This run uses the IHP SG13G2 PDK with a modified .lib file. The gates' delay, capacitance and power values were changed, so the results differ from those of the original IHP SG13G2. The other PDK files (.lef, .gds, wire RC) are unchanged.

## src/rtl/mem_arbiter.sv

```systemverilog
// rtl/mem_arbiter.sv - two-port arbiter in front of a synchronous memory.
// Defining MEM_ARB_FIXED_PRIO_EN makes port A win every tie; otherwise ties go round-robin.
module mem_arbiter #(
  parameter int ADDR_W = 5,
  parameter int DATA_W = 8
) (
  input  logic              clk,
  input  logic              rst_n,
  input  logic              a_req,
  input  logic              a_we,
  input  logic [ADDR_W-1:0] a_addr,
  input  logic [DATA_W-1:0] a_wdata,
  output logic              a_ack,
  output logic [DATA_W-1:0] a_rdata,
  input  logic              b_req,
  input  logic              b_we,
  input  logic [ADDR_W-1:0] b_addr,
  input  logic [DATA_W-1:0] b_wdata,
  output logic              b_ack,
  output logic [DATA_W-1:0] b_rdata,
  output logic              mem_read,
  output logic              mem_write,
  output logic [ADDR_W-1:0] mem_addr,
  output logic [DATA_W-1:0] mem_data_in,
  input  logic [DATA_W-1:0] mem_data_out,
  output logic              busy
);

  typedef enum logic [1:0] {IDLE, ACCESS, RESP} state_t;

  state_t              state_q, state_d;
  logic                gnt_b_q, gnt_b_d;
  logic                we_q, we_d;
  logic                rd_q, rd_d;
  logic                wr_q, wr_d;
  logic                a_ack_q, a_ack_d;
  logic                b_ack_q, b_ack_d;
  logic [ADDR_W-1:0]   addr_q, addr_d;
  logic [DATA_W-1:0]   wdata_q, wdata_d;
  logic [DATA_W-1:0]   a_rdata_q, a_rdata_d;
  logic [DATA_W-1:0]   b_rdata_q, b_rdata_d;
  logic                grant_b;
`ifndef MEM_ARB_FIXED_PRIO_EN
  logic                last_b_q, last_b_d;
`endif

`ifdef MEM_ARB_FIXED_PRIO_EN
  assign grant_b = !a_req;
`else
  assign grant_b = b_req && (!a_req || !last_b_q);
`endif

  always_comb begin
    state_d   = state_q;
    gnt_b_d   = gnt_b_q;
    we_d      = we_q;
    addr_d    = addr_q;
    wdata_d   = wdata_q;
    a_rdata_d = a_rdata_q;
    b_rdata_d = b_rdata_q;
    rd_d      = 1'b0;
    wr_d      = 1'b0;
    a_ack_d   = 1'b0;
    b_ack_d   = 1'b0;
`ifndef MEM_ARB_FIXED_PRIO_EN
    last_b_d  = last_b_q;
`endif
    case (state_q)
      IDLE: begin
        if (a_req || b_req) begin
          gnt_b_d = grant_b;
          we_d    = grant_b ? b_we : a_we;
          addr_d  = grant_b ? b_addr : a_addr;
          wdata_d = grant_b ? b_wdata : a_wdata;
          wr_d    = grant_b ? b_we : a_we;
          rd_d    = grant_b ? !b_we : !a_we;
`ifndef MEM_ARB_FIXED_PRIO_EN
          last_b_d = grant_b;
`endif
          state_d = ACCESS;
        end
      end
      ACCESS: begin
        a_ack_d = !gnt_b_q;
        b_ack_d = gnt_b_q;
        state_d = RESP;
      end
      RESP: begin
        if (!we_q) begin
          if (gnt_b_q) b_rdata_d = mem_data_out;
          else         a_rdata_d = mem_data_out;
        end
        state_d = IDLE;
      end
      default: state_d = IDLE;
    endcase
  end

  always_ff @(posedge clk or negedge rst_n) begin
    if (!rst_n) begin
      state_q   <= IDLE;
      gnt_b_q   <= 1'b0;
      we_q      <= 1'b0;
      rd_q      <= 1'b0;
      wr_q      <= 1'b0;
      a_ack_q   <= 1'b0;
      b_ack_q   <= 1'b0;
      addr_q    <= '0;
      wdata_q   <= '0;
      a_rdata_q <= '0;
      b_rdata_q <= '0;
`ifndef MEM_ARB_FIXED_PRIO_EN
      last_b_q  <= 1'b1;
`endif
    end else begin
      state_q   <= state_d;
      gnt_b_q   <= gnt_b_d;
      we_q      <= we_d;
      rd_q      <= rd_d;
      wr_q      <= wr_d;
      a_ack_q   <= a_ack_d;
      b_ack_q   <= b_ack_d;
      addr_q    <= addr_d;
      wdata_q   <= wdata_d;
      a_rdata_q <= a_rdata_d;
      b_rdata_q <= b_rdata_d;
`ifndef MEM_ARB_FIXED_PRIO_EN
      last_b_q  <= last_b_d;
`endif
    end
  end

  // Memory read data only becomes valid during RESP, so it is passed through while ack is high.
  assign a_rdata     = (a_ack_q && !we_q) ? mem_data_out : a_rdata_q;
  assign b_rdata     = (b_ack_q && !we_q) ? mem_data_out : b_rdata_q;
  assign a_ack       = a_ack_q;
  assign b_ack       = b_ack_q;
  assign mem_read    = rd_q;
  assign mem_write   = wr_q;
  assign mem_addr    = addr_q;
  assign mem_data_in = wdata_q;
  assign busy        = (state_q != IDLE);

endmodule

```

## config.mk

```make
export PLATFORM = ihp-sg13g2
export DESIGN_NAME = mem_arbiter
export DESIGN_NICKNAME = d
export VERILOG_FILES = /design/src/rtl/mem_arbiter.sv
export SDC_FILE = /design/constraint.sdc
export NUM_CORES = 1
export LEC_CHECK = 0
export ABC_AREA = 1
export BUFFER_PORTS_ARGS = -buffer_cell sg13g2_buf_2
export CORE_ASPECT_RATIO = 1.75
export CORE_MARGIN = 17
export CORE_UTILIZATION = 50
export CTS_CLUSTER_SIZE = 6
export DETAILED_ROUTE_END_ITERATION = 10
export LIB_FILES = /design/modified/sg13g2_stdcell_typ_1p20V_25C.lib
export PLACE_DENSITY = 0.8
export SKIP_LAST_GASP = 1
export SYNTH_ARGS = -nofsm -noshare
export SYNTH_HDL_FRONTEND = slang
export SYNTH_SLANG_ARGS = --single-unit
```

## constraint.sdc

```tcl
create_clock -name clk -period 2.35 [get_ports clk]
set_input_delay 0.47 -clock clk [delete_from_list [all_inputs] [get_ports clk]]
set_output_delay 0.47 -clock clk [all_outputs]
set_load 0.005 [all_outputs]
```

## ihp-sg13g2_excerpts/config.mk

```make
# Excerpt of ihp-sg13g2/config.mk
# A value set with ?= is a default, which the design's own settings replace.
export DONT_USE_CELLS += \
sg13g2_lgcp_1 \
sg13g2_sighold \
sg13g2_slgcp_1 \
sg13g2_dfrbp_2
export CORE_MARGIN ?= 17.5
export PLACE_DENSITY ?= 0.65
export MIN_ROUTING_LAYER    ?= Metal2
export MAX_ROUTING_LAYER    ?= Metal5
```

## ihp-sg13g2_excerpts/tech.lef

```lef
# Excerpt of ihp-sg13g2/lef/sg13g2_tech.lef
LAYER Metal1
  TYPE ROUTING ;
  DIRECTION HORIZONTAL ;
  PITCH 0.42 ;
  WIDTH 0.16 ;
END Metal1
LAYER Metal2
  TYPE ROUTING ;
  DIRECTION VERTICAL ;
  PITCH 0.48 ;
  WIDTH 0.20 ;
END Metal2
LAYER Metal3
  TYPE ROUTING ;
  DIRECTION HORIZONTAL ;
  PITCH 0.42 ;
  WIDTH 0.20 ;
END Metal3
LAYER Metal4
  TYPE ROUTING ;
  DIRECTION VERTICAL ;
  PITCH 0.48 ;
  WIDTH 0.20 ;
END Metal4
LAYER Metal5
  TYPE ROUTING ;
  DIRECTION HORIZONTAL ;
  PITCH 0.42 ;
  WIDTH 0.20 ;
END Metal5
# Excerpt of ihp-sg13g2/lef/sg13g2_stdcell.lef
SITE CoreSite
  CLASS CORE ;
  SIZE 0.48 BY 3.78 ;
END CoreSite
```

## ihp-sg13g2_excerpts/setRC.tcl

```tcl
# Excerpt of ihp-sg13g2/setRC.tcl
# Resistance in kohm and capacitance in pF, per um of wire. Final timing uses extracted values instead.
set_layer_rc -layer Metal2 -resistance 2.53519E-03 -capacitance 1.69121E-04
set_layer_rc -layer Metal3 -resistance 1.54329E-03 -capacitance 1.82832E-04
set_layer_rc -layer Metal4 -resistance 6.31424E-04 -capacitance 1.66454E-04
set_layer_rc -layer Metal5 -resistance 6.84051E-04 -capacitance 8.57431E-05
set_wire_rc -signal -resistance 2.07259E-03 -capacitance 1.73072E-04
set_wire_rc -clock -resistance 2.48603E-03 -capacitance 1.44812E-04
```

## ihp-sg13g2_excerpts/modified/cells.lib

```liberty
/* Modified .lib (not the original IHP SG13G2 values) */
/* An excerpt, not the whole library; the values are the modified ones that the flow read. It holds,
   for a selection of cell families, the type with the most instances after synthesis (run 1). It
   also covers part of the worst setup path after synthesis (run 1). Some of that path's arcs have
   their delay table, with only the index points near the path's slews and loads. The other tables
   are samples, cut to their first index points. Other cells, attributes and tables are omitted. */
/* /design/modified/sg13g2_stdcell_typ_1p20V_25C.lib (modified) */
library (sg13g2_stdcell_typ_1p20V_25C) {
  delay_model : table_lookup;
  capacitive_load_unit (1,pf);
  leakage_power_unit : "1pW";
  time_unit : "1ns";
  voltage_unit : "1V";
  nom_voltage : 1.2;
  power_lut_template (POWER_7x7ds1) {
    variable_1 : input_transition_time;
    variable_2 : total_output_net_capacitance;
  }
  lu_table_template (TIMING_DELAY_7x7ds1) {
    variable_1 : input_net_transition;
    variable_2 : total_output_net_capacitance;
  }
  power_lut_template (passive_POWER_7x1ds1) {
    variable_1 : input_transition_time;
  }
  cell (sg13g2_buf_4) {
    area : 14.5152;
    cell_leakage_power : 175.424;
    pin (X) {
      direction : "output";
      function : "A";
      timing () {
        related_pin : "A";
        timing_sense : positive_unate;
        timing_type : combinational;
        cell_fall (TIMING_DELAY_7x7ds1) {
          index_1 ("0.0966, 0.174, 0.3294");
          index_2 ("0.001, 0.0936, 0.156");
          values ( \
            "0.114822, 0.189813, 0.230719", \
            "0.143204, 0.220594, 0.261463", \
            "0.183591, 0.266552, 0.307562" \
          );
        }
      }
    }
    pin (A) {
      direction : "input";
      capacitance : 0.00507195;
      rise_capacitance : 0.0052871;
      fall_capacitance : 0.0048568;
    }
  }
  cell (sg13g2_dfrbpq_1) {
    area : 48.9888;
    cell_leakage_power : 265.468;
    pin (Q) {
      direction : "output";
      function : "IQ";
      timing () {
        related_pin : "CLK";
        timing_sense : non_unate;
        timing_type : rising_edge;
        cell_fall (TIMING_DELAY_7x7ds1) {
          index_1 ("0.0186, 0.0966, 0.174");
          index_2 ("0.001, 0.0234");
          values ( \
            "0.188228, 0.255124", \
            "0.234111, 0.301161", \
            "0.264956, 0.331971" \
          );
        }
      }
    }
    pin (CLK) {
      direction : "input";
      capacitance : 0.00276968;
      rise_capacitance : 0.00296935;
      fall_capacitance : 0.00253673;
      internal_power () {
        rise_power (passive_POWER_7x1ds1) {
          index_1 ("0.0186, 0.0966, 0.174");
          values ( \
            "0.00872697, 0.0084218, 0.00844265" \
          );
        }
      }
    }
    pin (D) {
      direction : "input";
      capacitance : 0.00141962;
      rise_capacitance : 0.00140953;
      fall_capacitance : 0.00142972;
    }
    pin (RESET_B) {
      direction : "input";
      capacitance : 0.00508666;
      rise_capacitance : 0.00509659;
      fall_capacitance : 0.00507838;
    }
    ff (IQ,IQN) {
      clear : "RESET_B'";
      clocked_on : "CLK";
      next_state : "D";
    }
  }
  cell (sg13g2_inv_1) {
    area : 5.4432;
    cell_leakage_power : 62.3732;
    pin (Y) {
      direction : "output";
      function : "!(A)";
      timing () {
        related_pin : "A";
        timing_sense : negative_unate;
        timing_type : combinational;
        cell_rise (TIMING_DELAY_7x7ds1) {
          index_1 ("0.0186, 0.0966, 0.174");
          index_2 ("0.001, 0.0234");
          values ( \
            "0.0246776, 0.101876", \
            "0.0478001, 0.152855", \
            "0.0593512, 0.193236" \
          );
        }
      }
    }
    pin (A) {
      direction : "input";
      capacitance : 0.00395708;
      rise_capacitance : 0.0040285;
      fall_capacitance : 0.00388568;
    }
  }
  cell (sg13g2_nand2_1) {
    area : 7.2576;
    cell_leakage_power : 55.247;
    pin (Y) {
      direction : "output";
      function : "!(A*B)";
      internal_power () {
        related_pin : "B";
        rise_power (POWER_7x7ds1) {
          index_1 ("0.0186, 0.0966");
          index_2 ("0.001, 0.0234");
          values ( \
            "0.00163043, 0.00175375", \
            "0.00150292, 0.00163996" \
          );
        }
      }
    }
    pin (A) {
      direction : "input";
      capacitance : 0.00320338;
      rise_capacitance : 0.00324968;
      fall_capacitance : 0.00315708;
    }
    pin (B) {
      direction : "input";
      capacitance : 0.00330571;
      rise_capacitance : 0.00343659;
      fall_capacitance : 0.00317482;
    }
  }
  cell (sg13g2_nand2_2) {
    area : 10.8864;
    pin (Y) {
      direction : "output";
      function : "!(A*B)";
      timing () {
        related_pin : "A";
        timing_sense : negative_unate;
        timing_type : combinational;
        cell_fall (TIMING_DELAY_7x7ds1) {
          index_1 ("0.0186, 0.0966, 0.174, 0.3294");
          index_2 ("0.001, 0.0468, 0.078");
          values ( \
            "0.0294245, 0.136196, 0.206684", \
            "0.0515841, 0.180078, 0.251422", \
            "0.064087, 0.218194, 0.293915", \
            "0.0809156, 0.278162, 0.366681" \
          );
        }
      }
    }
    pin (A) {
      direction : "input";
      capacitance : 0.0062067;
      rise_capacitance : 0.00630948;
      fall_capacitance : 0.00610392;
    }
    pin (B) {
      direction : "input";
      capacitance : 0.00634157;
      rise_capacitance : 0.00660706;
      fall_capacitance : 0.00607608;
    }
  }
  cell (sg13g2_nor2_2) {
    area : 10.8864;
    cell_leakage_power : 92.8822;
    pin (Y) {
      direction : "output";
      function : "!(A+B)";
      timing () {
        related_pin : "A";
        timing_sense : negative_unate;
        timing_type : combinational;
        cell_rise (TIMING_DELAY_7x7ds1) {
          index_1 ("0.0186, 0.0966");
          index_2 ("0.001, 0.0234, 0.039");
          values ( \
            "0.0563343, 0.15187, 0.216731", \
            "0.0897012, 0.195764, 0.261763" \
          );
        }
      }
    }
    pin (A) {
      direction : "input";
      capacitance : 0.00690595;
      rise_capacitance : 0.00685154;
      fall_capacitance : 0.00696036;
    }
    pin (B) {
      direction : "input";
      capacitance : 0.00666914;
      rise_capacitance : 0.00684383;
      fall_capacitance : 0.00649444;
    }
  }
  cell (sg13g2_o21ai_1) {
    area : 9.072;
    cell_leakage_power : 120.308;
    pin (Y) {
      direction : "output";
      function : "!((A1+A2)*B1)";
      timing () {
        related_pin : "A2";
        timing_sense : negative_unate;
        timing_type : combinational;
        cell_rise (TIMING_DELAY_7x7ds1) {
          index_1 ("0.0186, 0.0966");
          index_2 ("0.001, 0.0234");
          values ( \
            "0.0935741, 0.346182", \
            "0.140636, 0.403187" \
          );
        }
      }
      internal_power () {
        related_pin : "B1";
        rise_power (POWER_7x7ds1) {
          index_1 ("0.0186, 0.0966, 0.174");
          index_2 ("0.001, 0.0234");
          values ( \
            "0.00198506, 0.00258703", \
            "0.00180529, 0.00231037", \
            "0.00197909, 0.00214082" \
          );
        }
      }
    }
    pin (A1) {
      direction : "input";
      capacitance : 0.00394471;
      rise_capacitance : 0.00405309;
      fall_capacitance : 0.00383634;
    }
    pin (A2) {
      direction : "input";
      capacitance : 0.0039085;
      rise_capacitance : 0.00412722;
      fall_capacitance : 0.00368978;
    }
    pin (B1) {
      direction : "input";
      capacitance : 0.00375527;
      rise_capacitance : 0.00386056;
      fall_capacitance : 0.00364998;
    }
  }
  cell (sg13g2_or2_1) {
    area : 9.072;
    cell_leakage_power : 71.2349;
    pin (X) {
      direction : "output";
      function : "(A+B)";
      timing () {
        related_pin : "A";
        timing_sense : positive_unate;
        timing_type : combinational;
        cell_rise (TIMING_DELAY_7x7ds1) {
          index_1 ("0.0186, 0.0966, 0.174");
          index_2 ("0.001, 0.0234, 0.039");
          values ( \
            "0.05073, 0.110107, 0.149197", \
            "0.0841774, 0.144025, 0.183163", \
            "0.105747, 0.166378, 0.205478" \
          );
        }
      }
    }
    pin (A) {
      direction : "input";
      capacitance : 0.00325875;
      rise_capacitance : 0.00324628;
      fall_capacitance : 0.00327121;
    }
    pin (B) {
      direction : "input";
      capacitance : 0.0030322;
      rise_capacitance : 0.00310063;
      fall_capacitance : 0.00296376;
    }
  }
}
```

(results with the modified .lib)
# The excerpt's cells in the synthesized netlist (run 1)
synth_cell_usage:
  columns: ["lib_cell", "count", "area_um2"]
  rows:
  - ["nand2_1", 131, 950.7]
  - ["dfrbpq_1", 38, 1861.6]
  - ["inv_1", 19, 103.4]
  - ["o21ai_1", 17, 154.2]
  - ["nand2_2", 14, 152.4]
  - ["buf_4", 3, 43.5]
  - ["nor2_2", 1, 10.9]
  - ["or2_1", 1, 9.1]
  - ["other types (10)", 29, 321.1]
  - ["all cells", 253, 3607.0]

# Cell delays on the worst setup path before layout (run 1)
# No wires, ideal clock.
synth_path_start:
  kind: "reg-to-output"
  launch_clock_arrival_ns: 0.0000
synth_path_arcs:
  columns: ["lib_cell", "pins", "edges", "in_slew_ns", "load_cap_pF", "arc_delay_ns", "out_arrival_ns"]
  rows:
  - ["dfrbpq_1", "CLK->Q", "rise->fall", 0.0000, 0.0071, 0.1954, 0.1954]
  - ["inv_1", "A->Y", "fall->rise", 0.0389, 0.0195, 0.1006, 0.2959]
  - ["nand2_2", "A->Y", "rise->fall", 0.1061, 0.0238, 0.1186, 0.4146]
  - ["buf_4", "A->X", "fall->fall", 0.0985, 0.0358, 0.1438, 0.5583]
  - ["o21ai_1", "A2->Y", "fall->rise", 0.0504, 0.0050, 0.1586, 0.7169]
synth_capture:
  arrival_ns: 0.7169
  required_ns: 1.8800
  slack_ns: 1.1631

(results with the modified .lib)
==> reports/qor.yml, run 1 <==
clock_tree:
  clock_latency_ns: 0.28
  worst_setup_hold_path_clk_slew_ns: 0.05
  clock-root-buffer: "sg13g2_buf_4"
  htreeDepth: 3
  cts_tree: "built"
  tritoncts_num_sinks: 38
  ctsResizeCount: 0
  cts_buffer_count: 9
  ctsHoldBuffers: 0
  cts_post_setup_buffers_inserted: 0
  cts_max_path_buffers: 2
place:
  gp_congestion: 0.529
  place.detailed.instances: 338
  io_buffer_count: 73
  dp.final_hpwl_um: 5760
timing:
  fin_setup_tns_ns: 0
  finalCriticalPeriod_ns: 1.87
  timing_max_transition_violations_final: 0
  max_freq_mhz: 534
  finalCritPeriodShare_pct: 79.7
  worst_slew_margin_rel_pct: 88.5
  clock_skew_ns: 0.00353
  tightestPinTransition_ns: 0.288
  setup-violations-final: 0
  finalHoldViolCount: 0
  number_of_max_fanout_violations_in_the_final_report: 0
  rsz0062_at_grt: "false"
floorplan:
  die-area_sq_mm: 0.0144
  starting_density_pct: 51.5
  fp.coreArea_sq_mm: 0.00700
  die_height_um: 146
  tap-cell-count: 0
  ioPinCount: 74
  placement_rows: 29
  die_w_um: 98.2
power_and_ir_drop:
  power-per-cell-area_mw_per_mm2: 527
  leakage_nw: 144
  worst_ir_drop_vdd_uv: 7700
routing:
  antenna_violating_nets_post_route: 0
  route.vias.total: 1770
  detailedRoute.firstIterationViolations: 67
  drt_first_pass_iters: 4
  wire_per_inst_um: 19.5
  total_routed_length_um: 6800
  detail_route.vias_per_cell: 5.07
  detail_route.drc_violations: 0
cells_and_area:
  syn_to_final_growth_pct: 22.5
  most_common_library_cell_in_the_layout_ignoring_fill_and_taps: "sg13g2_nand2_1"
  most-common-layout-cells: "131 x sg13g2_nand2_1, 73 x sg13g2_buf_2, 38 x sg13g2_dfrbpq_1"
  finish.net_count: 389
  fraction_of_layout_cells_with_a_size_suffix_above_1_pct: 28.9
  num_antenna_cells: 0
  filler_cell_count: 406
  final_cell_count_no_fill: 349
synthesis:
  synth_compound_area_share_pct: 4.28
  multiplexer_share_of_the_synthesized_area_pct: 0
  yosys.cell_types.count: 18
  synth.avg_cell_area_sq_um: 14.3
  synth_simple_gate_area_share_pct: 35.9
  yosys_warnings: 1
  ff_latch_count_synth: 38
  synth-xor-area-share_pct: 0
  postSynthCellCount: 253
  synth_seq_area_share_pct: 51.6
  mappedNetlistArea_sq_mm: 0.00361
  synth_comb_area_leader: "simple AND/OR/NAND/NOR gates"
  synthesis.nets: 293
critical_path:
  critical_path.max_stage_delay_ns: 0.23
  worst_path_cell_trace: "inv_1 > nand2_2 > buf_1 > o21ai_1 > buf_2"
  endpoint_of_the_lowest_slack_register_to_register_path: "mem_data_in[7]"
  r2r.worst_path.cells: 9
  startpoint_type: "register"
  worst_setup_path_end_kind: "output port"
  worstPathBufferInverterCount: 3
  critPathArrivalTime_ns: 1.40
  rr_startpoint: "last_b_q"
  rrSetupSlack_ns: 1.06
  critical_path_required_ns: 1.88
  cpMaxStageDelayCell: "sg13g2_dfrbpq_1"
  setup.worst_path.class: "register to output port"
  path_max_fanout: 8
  cp_top_family: "buffers and inverters"
global_route:
  overflow: 0
  grt_antenna_before_repair: 0
  grt_first_pass_wirelength_um: 11100
  grt_pass1_vias: 1820
  gr-usage-all-layers_pct: 7.13
  grt_max_degree: 9
min_path:
  holdPathEnd: "b_rdata_q[0]"
  hold_path_startpoint: "b_rdata_q[0]"
  classification_of_the_worst_slack_hold_path: "register to register"
  min_path_cells: 2
flow_run:
  drv_cap: 0
outcome:
  outcome: "completed"
==> worst min-delay path: cells and delay by family (launching register included) <==
family | cells | cell delay (ns)
flip-flops | 1 | 0.23
AND/OR/NAND/NOR | 2 | 0.10
==> final cells by class <==
class                      instances  area [sq um]  share of cell area [%]
clock buffer                      11           145                    3.28
inverter                          23           151                    3.41
multi-input combinational        183          1450                    32.8
sequential                        38          1860                    42.1
timing repair buffer              94           815                    18.4
==> sequential cells by signal, summed over array words and instances (netlist names) <==
register / count
b_rdata_q: 8
mem_data_in: 8
a_rdata_q: 8
mem_read: 1
state_q: 2
mem_addr: 5
b_ack: 1
gnt_b_q: 1
mem_write: 1
a_ack: 1
last_b_q: 1
we_q: 1
==> Yosys cell counts (all sizes together) <==
cell type,n,area (sq um)
dfrbpq,38,1860
nor2,2,18.1
inv,23,151
or2,1,9.07
nand2,145,1100
buf,9,147
nand3,17,154
o21ai,17,154
nand2b,1,9.07
==> metal layers <==
layer	wire length (um)	GRT usage (%)	share of wire [%]
Metal2	4040	19.3	59
Metal3	2700	10.2	40
Metal4	58	0	0.85
Metal5	0	0	0
==> report_power, final <==
group	total (W)	switching, W	internal [W]
Sequential	0.00113	0.000109	0.00102
Combinational	0.000863	0.000465	0.000398
Clock	0.000334	0.000142	0.000192
Total	0.00233	0.000716	0.00161
==> cells by family after synthesis <==
group	Yosys count
flops	38
simple gates	166
compound gates	17
buf+inv	32
==> metrics by stage <==
| step | worst slack [ns] | util [%] | hold WS (ns) | cell area, sq um | power [W] |
|---|---|---|---|---|---|
| after floorplan | 1.16 | - | 0.328 | 3610 | 0.00164 |
| after global placement | 0.800 | 61.1 | 0.339 | 4270 | 0.00200 |
| after detailed placement | 0.763 | 61.1 | 0.342 | 4270 | 0.00202 |
| after CTS | 0.439 | 63.2 | 0.359 | 4420 | 0.00236 |
| after global routing | 0.321 | 63.2 | 0.370 | 4420 | 0.00250 |
| final | 0.476 | 63.2 | 0.356 | 4420 | 0.00233 |
==> how the worst max path moves through the flow <==
stage          from  depth (start not counted)  slack, ns          to
6_report       we_q                          5       0.48  a_rdata[0]
5_1_grt        we_q                          5       0.32  a_rdata[0]
4_1_cts        we_q                          5       0.44  a_rdata[0]
3_5_place_dp   we_q                          5       0.76  a_rdata[0]
3_3_place_gp   we_q                          5       0.80  a_rdata[0]
2_1_floorplan  we_q                          4       1.16  a_rdata[0]
No activity file was read; power rests on OpenSTA's default activity.
==> run 2: changes to the inputs <==
Clock period 2.35 ns to 1.8 ns, I/O delays scaled along.
(results with the modified .lib)
==> reports/qor.yml, run 2 (synthesized netlist as in run 1, its figures left out) <==
routing:
  wire_per_inst_um: 20.5  # was 19.5 um
  antenna_violating_nets_post_route: 0  # unchanged
  route.vias.total: 1826  # was 1770
  detail_route.vias_per_cell: 5.25  # was 5.07
  detail_route.drc_violations: 0  # unchanged
  detailedRoute.firstIterationViolations: 97  # was 67
  drt_first_pass_iters: 4  # unchanged
  total_routed_length_um: 7130  # was 6800 um
timing:
  finalCritPeriodShare_pct: 92.2
  setup-violations-final: 0  # unchanged
  tightestPinTransition_ns: 0.486  # was 0.288 ns
  finalHoldViolCount: 0  # unchanged
  timing_max_transition_violations_final: 0  # unchanged
  finalCriticalPeriod_ns: 1.66
  fin_setup_tns_ns: 0  # unchanged
  layout_setup_ws_ns: 0.141  # was 0.476 ns
  clock_skew_ns: 0.00604  # was 0.00353 ns
  worst_slew_margin_rel_pct: 80.6  # was 88.5%
  rsz0062_at_grt: "false"  # unchanged
  number_of_max_fanout_violations_in_the_final_report: 0  # unchanged
  max_freq_mhz: 603
outcome:
  outcome: "completed"  # unchanged
clock_tree:
  worst_setup_hold_path_clk_slew_ns: 0.05  # about the same
  ctsHoldBuffers: 0  # unchanged
  ctsResizeCount: 0  # unchanged
  cts_buffer_count: 9  # unchanged
  clock_latency_ns: 0.28  # about the same
  cts_tree: "built"  # unchanged
  tritoncts_num_sinks: 38  # unchanged
  cts_max_path_buffers: 2  # unchanged
  clock-root-buffer: "sg13g2_buf_4"  # unchanged
  cts_post_setup_buffers_inserted: 0  # unchanged
  htreeDepth: 3  # unchanged
cells_and_area:
  filler_cell_count: 411  # was 406
  finish.net_count: 388  # was 389
  syn_to_final_growth_pct: 22.4  # was 22.5%
  final_cell_count_no_fill: 348  # was 349
  most-common-layout-cells: "131 x sg13g2_nand2_1, 74 x sg13g2_buf_2, 38 x sg13g2_dfrbpq_1"  # was 131 x sg13g2_nand2_1, 73 x sg13g2_buf_2, 38 x sg13g2_dfrbpq_1
  multiInputGateArea_sq_mm: 0.00145  # unchanged
  fraction_of_layout_cells_with_a_size_suffix_above_1_pct: 29.3  # was 28.9%
  num_antenna_cells: 0  # unchanged
  register_area_sq_mm: 0.00186  # unchanged
  post-route-util_pct: 63.1  # was 63.2%
  most_common_library_cell_in_the_layout_ignoring_fill_and_taps: "sg13g2_nand2_1"  # unchanged
floorplan:
  die-area_sq_mm: 0.0144  # unchanged
  placement_rows: 29  # unchanged
  fp.coreArea_sq_mm: 0.00700  # unchanged
  tap-cell-count: 0  # unchanged
  die_height_um: 146  # unchanged
  ioPinCount: 74  # unchanged
  die_w_um: 98.2  # unchanged
  starting_density_pct: 51.5  # unchanged
power_and_ir_drop:
  worst_ir_drop_vdd_uv: 15000  # was 7700 uV
  power-per-cell-area_mw_per_mm2: 693  # was 527 mW/mm^2
  fin_total_pwr_w: 0.00306  # was 0.00233 W
  leakage_nw: 145  # was 144 nW
global_route:
  overflow: 0  # unchanged
  gr-usage-all-layers_pct: 7.21  # was 7.13%
  grt_first_pass_wirelength_um: 11100  # about the same
  grt_antenna_before_repair: 0  # unchanged
  grt_pass1_vias: 1722  # was 1820
  grt_max_degree: 9  # unchanged
critical_path:
  endpoint_of_the_lowest_slack_register_to_register_path: "a_rdata_q[4]"  # was mem_data_in[7]
  rr_startpoint: "state_q[0]"  # was last_b_q
  rrSetupSlack_ns: 0.52  # was 1.06 ns
  cpMaxStageDelayCell: "sg13g2_dfrbpq_1"  # unchanged
  cp_top_family: "buffers and inverters"  # unchanged
  worst_path_cell_trace: "inv_1 > nand2_2 > buf_1 > o21ai_1 > buf_2"  # unchanged
  startpoint: "we_q"  # unchanged
  critical_path_required_ns: 1.44  # was 1.88 ns
  startpoint_type: "register"  # unchanged
  worst_setup_path_end_kind: "output port"  # unchanged
  critPathArrivalTime_ns: 1.30  # was 1.40 ns
  setup.worst_path.class: "register to output port"  # unchanged
  critical_path.max_stage_delay_ns: 0.23  # about the same
  path_max_fanout: 8  # unchanged
  worstPathBufferInverterCount: 3  # unchanged
  r2r.worst_path.cells: 7  # was 9
min_path:
  classification_of_the_worst_slack_hold_path: "primary input to register"  # was register to register
  min_path_cells: 3  # was 2
  holdPathEnd: "b_rdata_q[0]"  # unchanged
  hold_path_startpoint: "mem_data_out[0]"  # was b_rdata_q[0]
place:
  place.detailed.instances: 337  # was 338
  io_buffer_count: 73  # unchanged
  dp.final_hpwl_um: 5970  # was 5760 um
  gp_congestion: 0.534  # was 0.529
  dp_worst_setup_slack_ns: 0.437  # was 0.763 ns
flow_run:
  drv_cap: 0  # unchanged
## run 2: cell types whose count changed in the layout (fill, tap and decap cells not counted)
cell          delta
sg13g2_buf_2     +1
sg13g2_buf_1     -2
## run 2: worst register-to-register path: cells and delay by family, from the launching register on
kind	cells	stage delay (ns)
buffers and inverters	3	0.29
DFF	1	0.25
and+or+nand+nor	4	0.58
## run 2: routing by layer
layer	wire length, um	track usage, %	up-vias
Metal1	-	-	1002
Metal2	4200	20.3	786
Metal3	2730	9.66	38
Metal4	196	0	0
Metal5	0	0	-
## run 2: cell type report
cell class | instances | area share [%]
Clock buffer | 11 | 3.29
Inverter | 23 | 3.41
Multi-Input combinational cell | 183 | 32.8
Sequential cell | 38 | 42.2
Timing Repair Buffer | 93 | 18.3
## run 2: how the worst max path moves through the flow
stage,cells past startpoint,end
floorplan,4,a_rdata[0]
global placement,5,a_rdata[5]
detailed placement,5,a_rdata[7]
CTS,5,a_rdata[7]
global route,5,b_rdata[4]
finish,5,b_rdata[0]
## run 2: per-stage QoR
stage	cell area (sq um)	hold slack, ns
after floorplan	3610	0.328
after global placement	4270	0.340
after detailed placement	4270	0.344
after CTS	4410	0.278
after global routing	4410	0.261
final	4410	0.286
## run 2: power by group
group          internal (W)  switching, W
sequential          0.00133      0.000148
combinational      0.000522      0.000614
clock              0.000251      0.000191
total               0.00211      0.000953
==> run 3: changes to the inputs <==
Settings changed: CORE_UTILIZATION 50 to 51, CTS_BUF_LIST from default to sg13g2_buf_4 sg13g2_buf_8 sg13g2_buf_16, PLACE_DENSITY 0.8 to 0.81, SETUP_SLACK_MARGIN from default to 0.3.
(results with the modified .lib)
==> reports/qor.yml, run 3 (synthesized netlist as in run 1, its figures left out) <==
outcome:
  outcome: "completed"  # unchanged
clock_tree:
  worst_setup_hold_path_clk_slew_ns: 0.05  # about the same
  cts_tree: "built"  # unchanged
  cts_max_path_buffers: 2  # unchanged
  clock-root-buffer: "sg13g2_buf_4"  # unchanged
  clock_latency_ns: 0.28  # about the same
  cts_buffer_count: 9  # unchanged
  htreeDepth: 3  # unchanged
  tritoncts_num_sinks: 38  # unchanged
critical_path:
  r2r.worst_path.cells: 7  # unchanged
  setup.worst_path.class: "register to output port"  # unchanged
  worst-path-stages: 5  # unchanged
  cp_top_family: "buffers and inverters"  # unchanged
  worst_path_cell_trace: "inv_4 > nand2_2 > buf_8 > o21ai_1 > buf_2"  # was inv_1 > nand2_2 > buf_1 > o21ai_1 > buf_2
  critical_path.max_stage_delay_ns: 0.25  # was 0.23 ns
  critPathArrivalTime_ns: 1.16  # was 1.30 ns
  path_max_fanout: 6  # was 8
  startpoint_type: "register"  # unchanged
  critical_path_required_ns: 1.44  # about the same
  worst_setup_path_end_kind: "output port"  # unchanged
  worstPathBufferInverterCount: 3  # unchanged
  cpMaxStageDelayCell: "sg13g2_dfrbpq_2"  # was sg13g2_dfrbpq_1
timing:
  rsz0062_at_grt: "true"  # was false
  timing_max_transition_violations_final: 0  # unchanged
  fin_setup_tns_ns: 0  # unchanged
  tightestPinTransition_ns: 0.426  # was 0.486 ns
  max_freq_mhz: 659  # was 603 MHz
  finalHoldViolCount: 0  # unchanged
  worst_slew_margin_rel_pct: 83.0  # was 80.6%
  number_of_max_fanout_violations_in_the_final_report: 0  # unchanged
  setup-violations-final: 0  # unchanged
  finalCritPeriodShare_pct: 84.2  # was 92.2%
  finalCriticalPeriod_ns: 1.52  # was 1.66 ns
  clock_skew_ns: 0.00558  # was 0.00604 ns
global_route:
  gr-usage-all-layers_pct: 7.07  # was 7.21%
  grt_antenna_before_repair: 0  # unchanged
  overflow: 0  # unchanged
  grt_pass1_vias: 1735  # was 1722
  grt_first_pass_wirelength_um: 10800  # was 11100 um
  grt_max_degree: 9  # unchanged
min_path:
  min_path_cells: 3  # unchanged
  classification_of_the_worst_slack_hold_path: "primary input to register"  # unchanged
place:
  gp_congestion: 0.529  # was 0.534
  io_buffer_count: 73  # unchanged
  post_dp_cell_area_sq_mm: 0.00428  # was 0.00427 sq mm
  dp.final_hpwl_um: 5770  # was 5970 um
floorplan:
  starting_density_pct: 54.2  # was 51.5%
  ioPinCount: 74  # unchanged
  die-area_sq_mm: 0.0142  # was 0.0144 sq mm
  fp.coreArea_sq_mm: 0.00666  # was 0.00700 sq mm
  placement_rows: 28  # was 29
  die_height_um: 145  # was 146 um
  tap-cell-count: 0  # unchanged
  die_w_um: 97.6  # was 98.2 um
cells_and_area:
  fraction_of_layout_cells_with_a_size_suffix_above_1_pct: 30.6  # was 29.3%
  finish.net_count: 393  # was 388
  most-common-layout-cells: "131 x sg13g2_nand2_1, 74 x sg13g2_buf_2, 37 x sg13g2_dfrbpq_1"  # was 131 x sg13g2_nand2_1, 74 x sg13g2_buf_2, 38 x sg13g2_dfrbpq_1
  syn_to_final_growth_pct: 25.3  # was 22.4%
  most_common_library_cell_in_the_layout_ignoring_fill_and_taps: "sg13g2_nand2_1"  # unchanged
  num_antenna_cells: 0  # unchanged
  finish.instance_area_sq_mm: 0.00452  # was 0.00441 sq mm
  filler_cell_count: 365  # was 411
routing:
  antenna_violating_nets_post_route: 0  # unchanged
  detail_route.vias_per_cell: 5.06  # was 5.25
  detailedRoute.firstIterationViolations: 93  # was 97
  wire_per_inst_um: 19.8  # was 20.5 um
  total_routed_length_um: 7000  # was 7130 um
  detail_route.drc_violations: 0  # unchanged
  drt_first_pass_iters: 4  # unchanged
  route.vias.total: 1787  # was 1826
flow_run:
  drv_cap: 0  # unchanged
power_and_ir_drop:
  worst_ir_drop_vdd_uv: 5420  # was 15000 uV
  power-per-cell-area_mw_per_mm2: 691  # was 693 mW/mm^2
  leakage_nw: 120  # was 145 nW
[run 3: changes by cell type in the layout (fill, tap and decap cells not counted)]
cell | previous run | this run
sg13g2_buf_8 | 0 | 4
sg13g2_inv_4 | 2 | 3
sg13g2_inv_1 | 19 | 20
sg13g2_dfrbpq_1 | 38 | 37
sg13g2_dfrbpq_2 | 0 | 1
sg13g2_buf_1 | 21 | 20
[run 3: area by class of cell]
class	count	area (sq um)	share of cell area (%)
clock inverters	2	10.9	0.241
clock buffers	9	131	2.89
repair buffers	98	911	20.2
inverters	23	156	3.45
flip-flops and latches	38	1860	41.2
multi-input cells	183	1450	32.0
[run 3: final timing paths]
kind,slack [ns],from,end
setup / recovery,0.28,we_q,b_rdata[3]
hold / removal,0.29,mem_data_out[0],b_rdata_q[0]
setup reg to reg,0.52,we_q,a_rdata_q[4]
hold reg to reg,0.36,b_rdata_q[7],b_rdata_q[7]
max in group asynchronous,0.93,rst_n,a_rdata_q[0]
min in group asynchronous,0.34,rst_n,we_q
[run 3: worst min-delay path: cells and delay by family]
kind | cells | cell delay (ns)
buf+inv | 1 | 0.08
simple gates | 2 | 0.08
[run 3: stage by stage]
stage | total power (W) | util, % | cells | hold slack (ns) | setup WS, ns
6_report | 0.00312 | 67.9 | 353 | 0.287 | 0.284
2_1_floorplan | 0.00214 | - | 253 | 0.328 | 0.723
3_5_place_dp | 0.00264 | 64.3 | 338 | 0.343 | 0.407
4_1_cts | 0.00312 | 67.4 | 352 | 0.275 | 0.273
3_3_place_gp | 0.00261 | 64.3 | 338 | 0.341 | 0.442
5_1_grt | 0.00335 | 67.9 | 353 | 0.267 | 0.180
[run 3: repair_timing]
action | CTS | global route
setup endpoints to repair | 14 | 16
hold buffers | 0 | 0
setup buffers | 3 | 1
pin swaps | 4 | 4
gates resized for setup | 11 | 3
[run 3: metal layers]
metal   vias to the layer above  GRT usage [%]  wire length (um)
Metal3                       22           9.49              2700
Metal2                      754           19.9              4120
Metal1                     1011              -                 -
Metal4                        0              0               179
Metal5                        -              0                 0
[run 3: where the power goes]
| part | switching [W] | total (W) | internal [W] |
|---|---|---|---|
| Combinational | 0.000627 | 0.00121 | 0.000585 |
| Sequential | 0.000148 | 0.00148 | 0.00134 |
| Clock | 0.000187 | 0.000425 | 0.000238 |
| Total | 0.000963 | 0.00312 | 0.00216 |
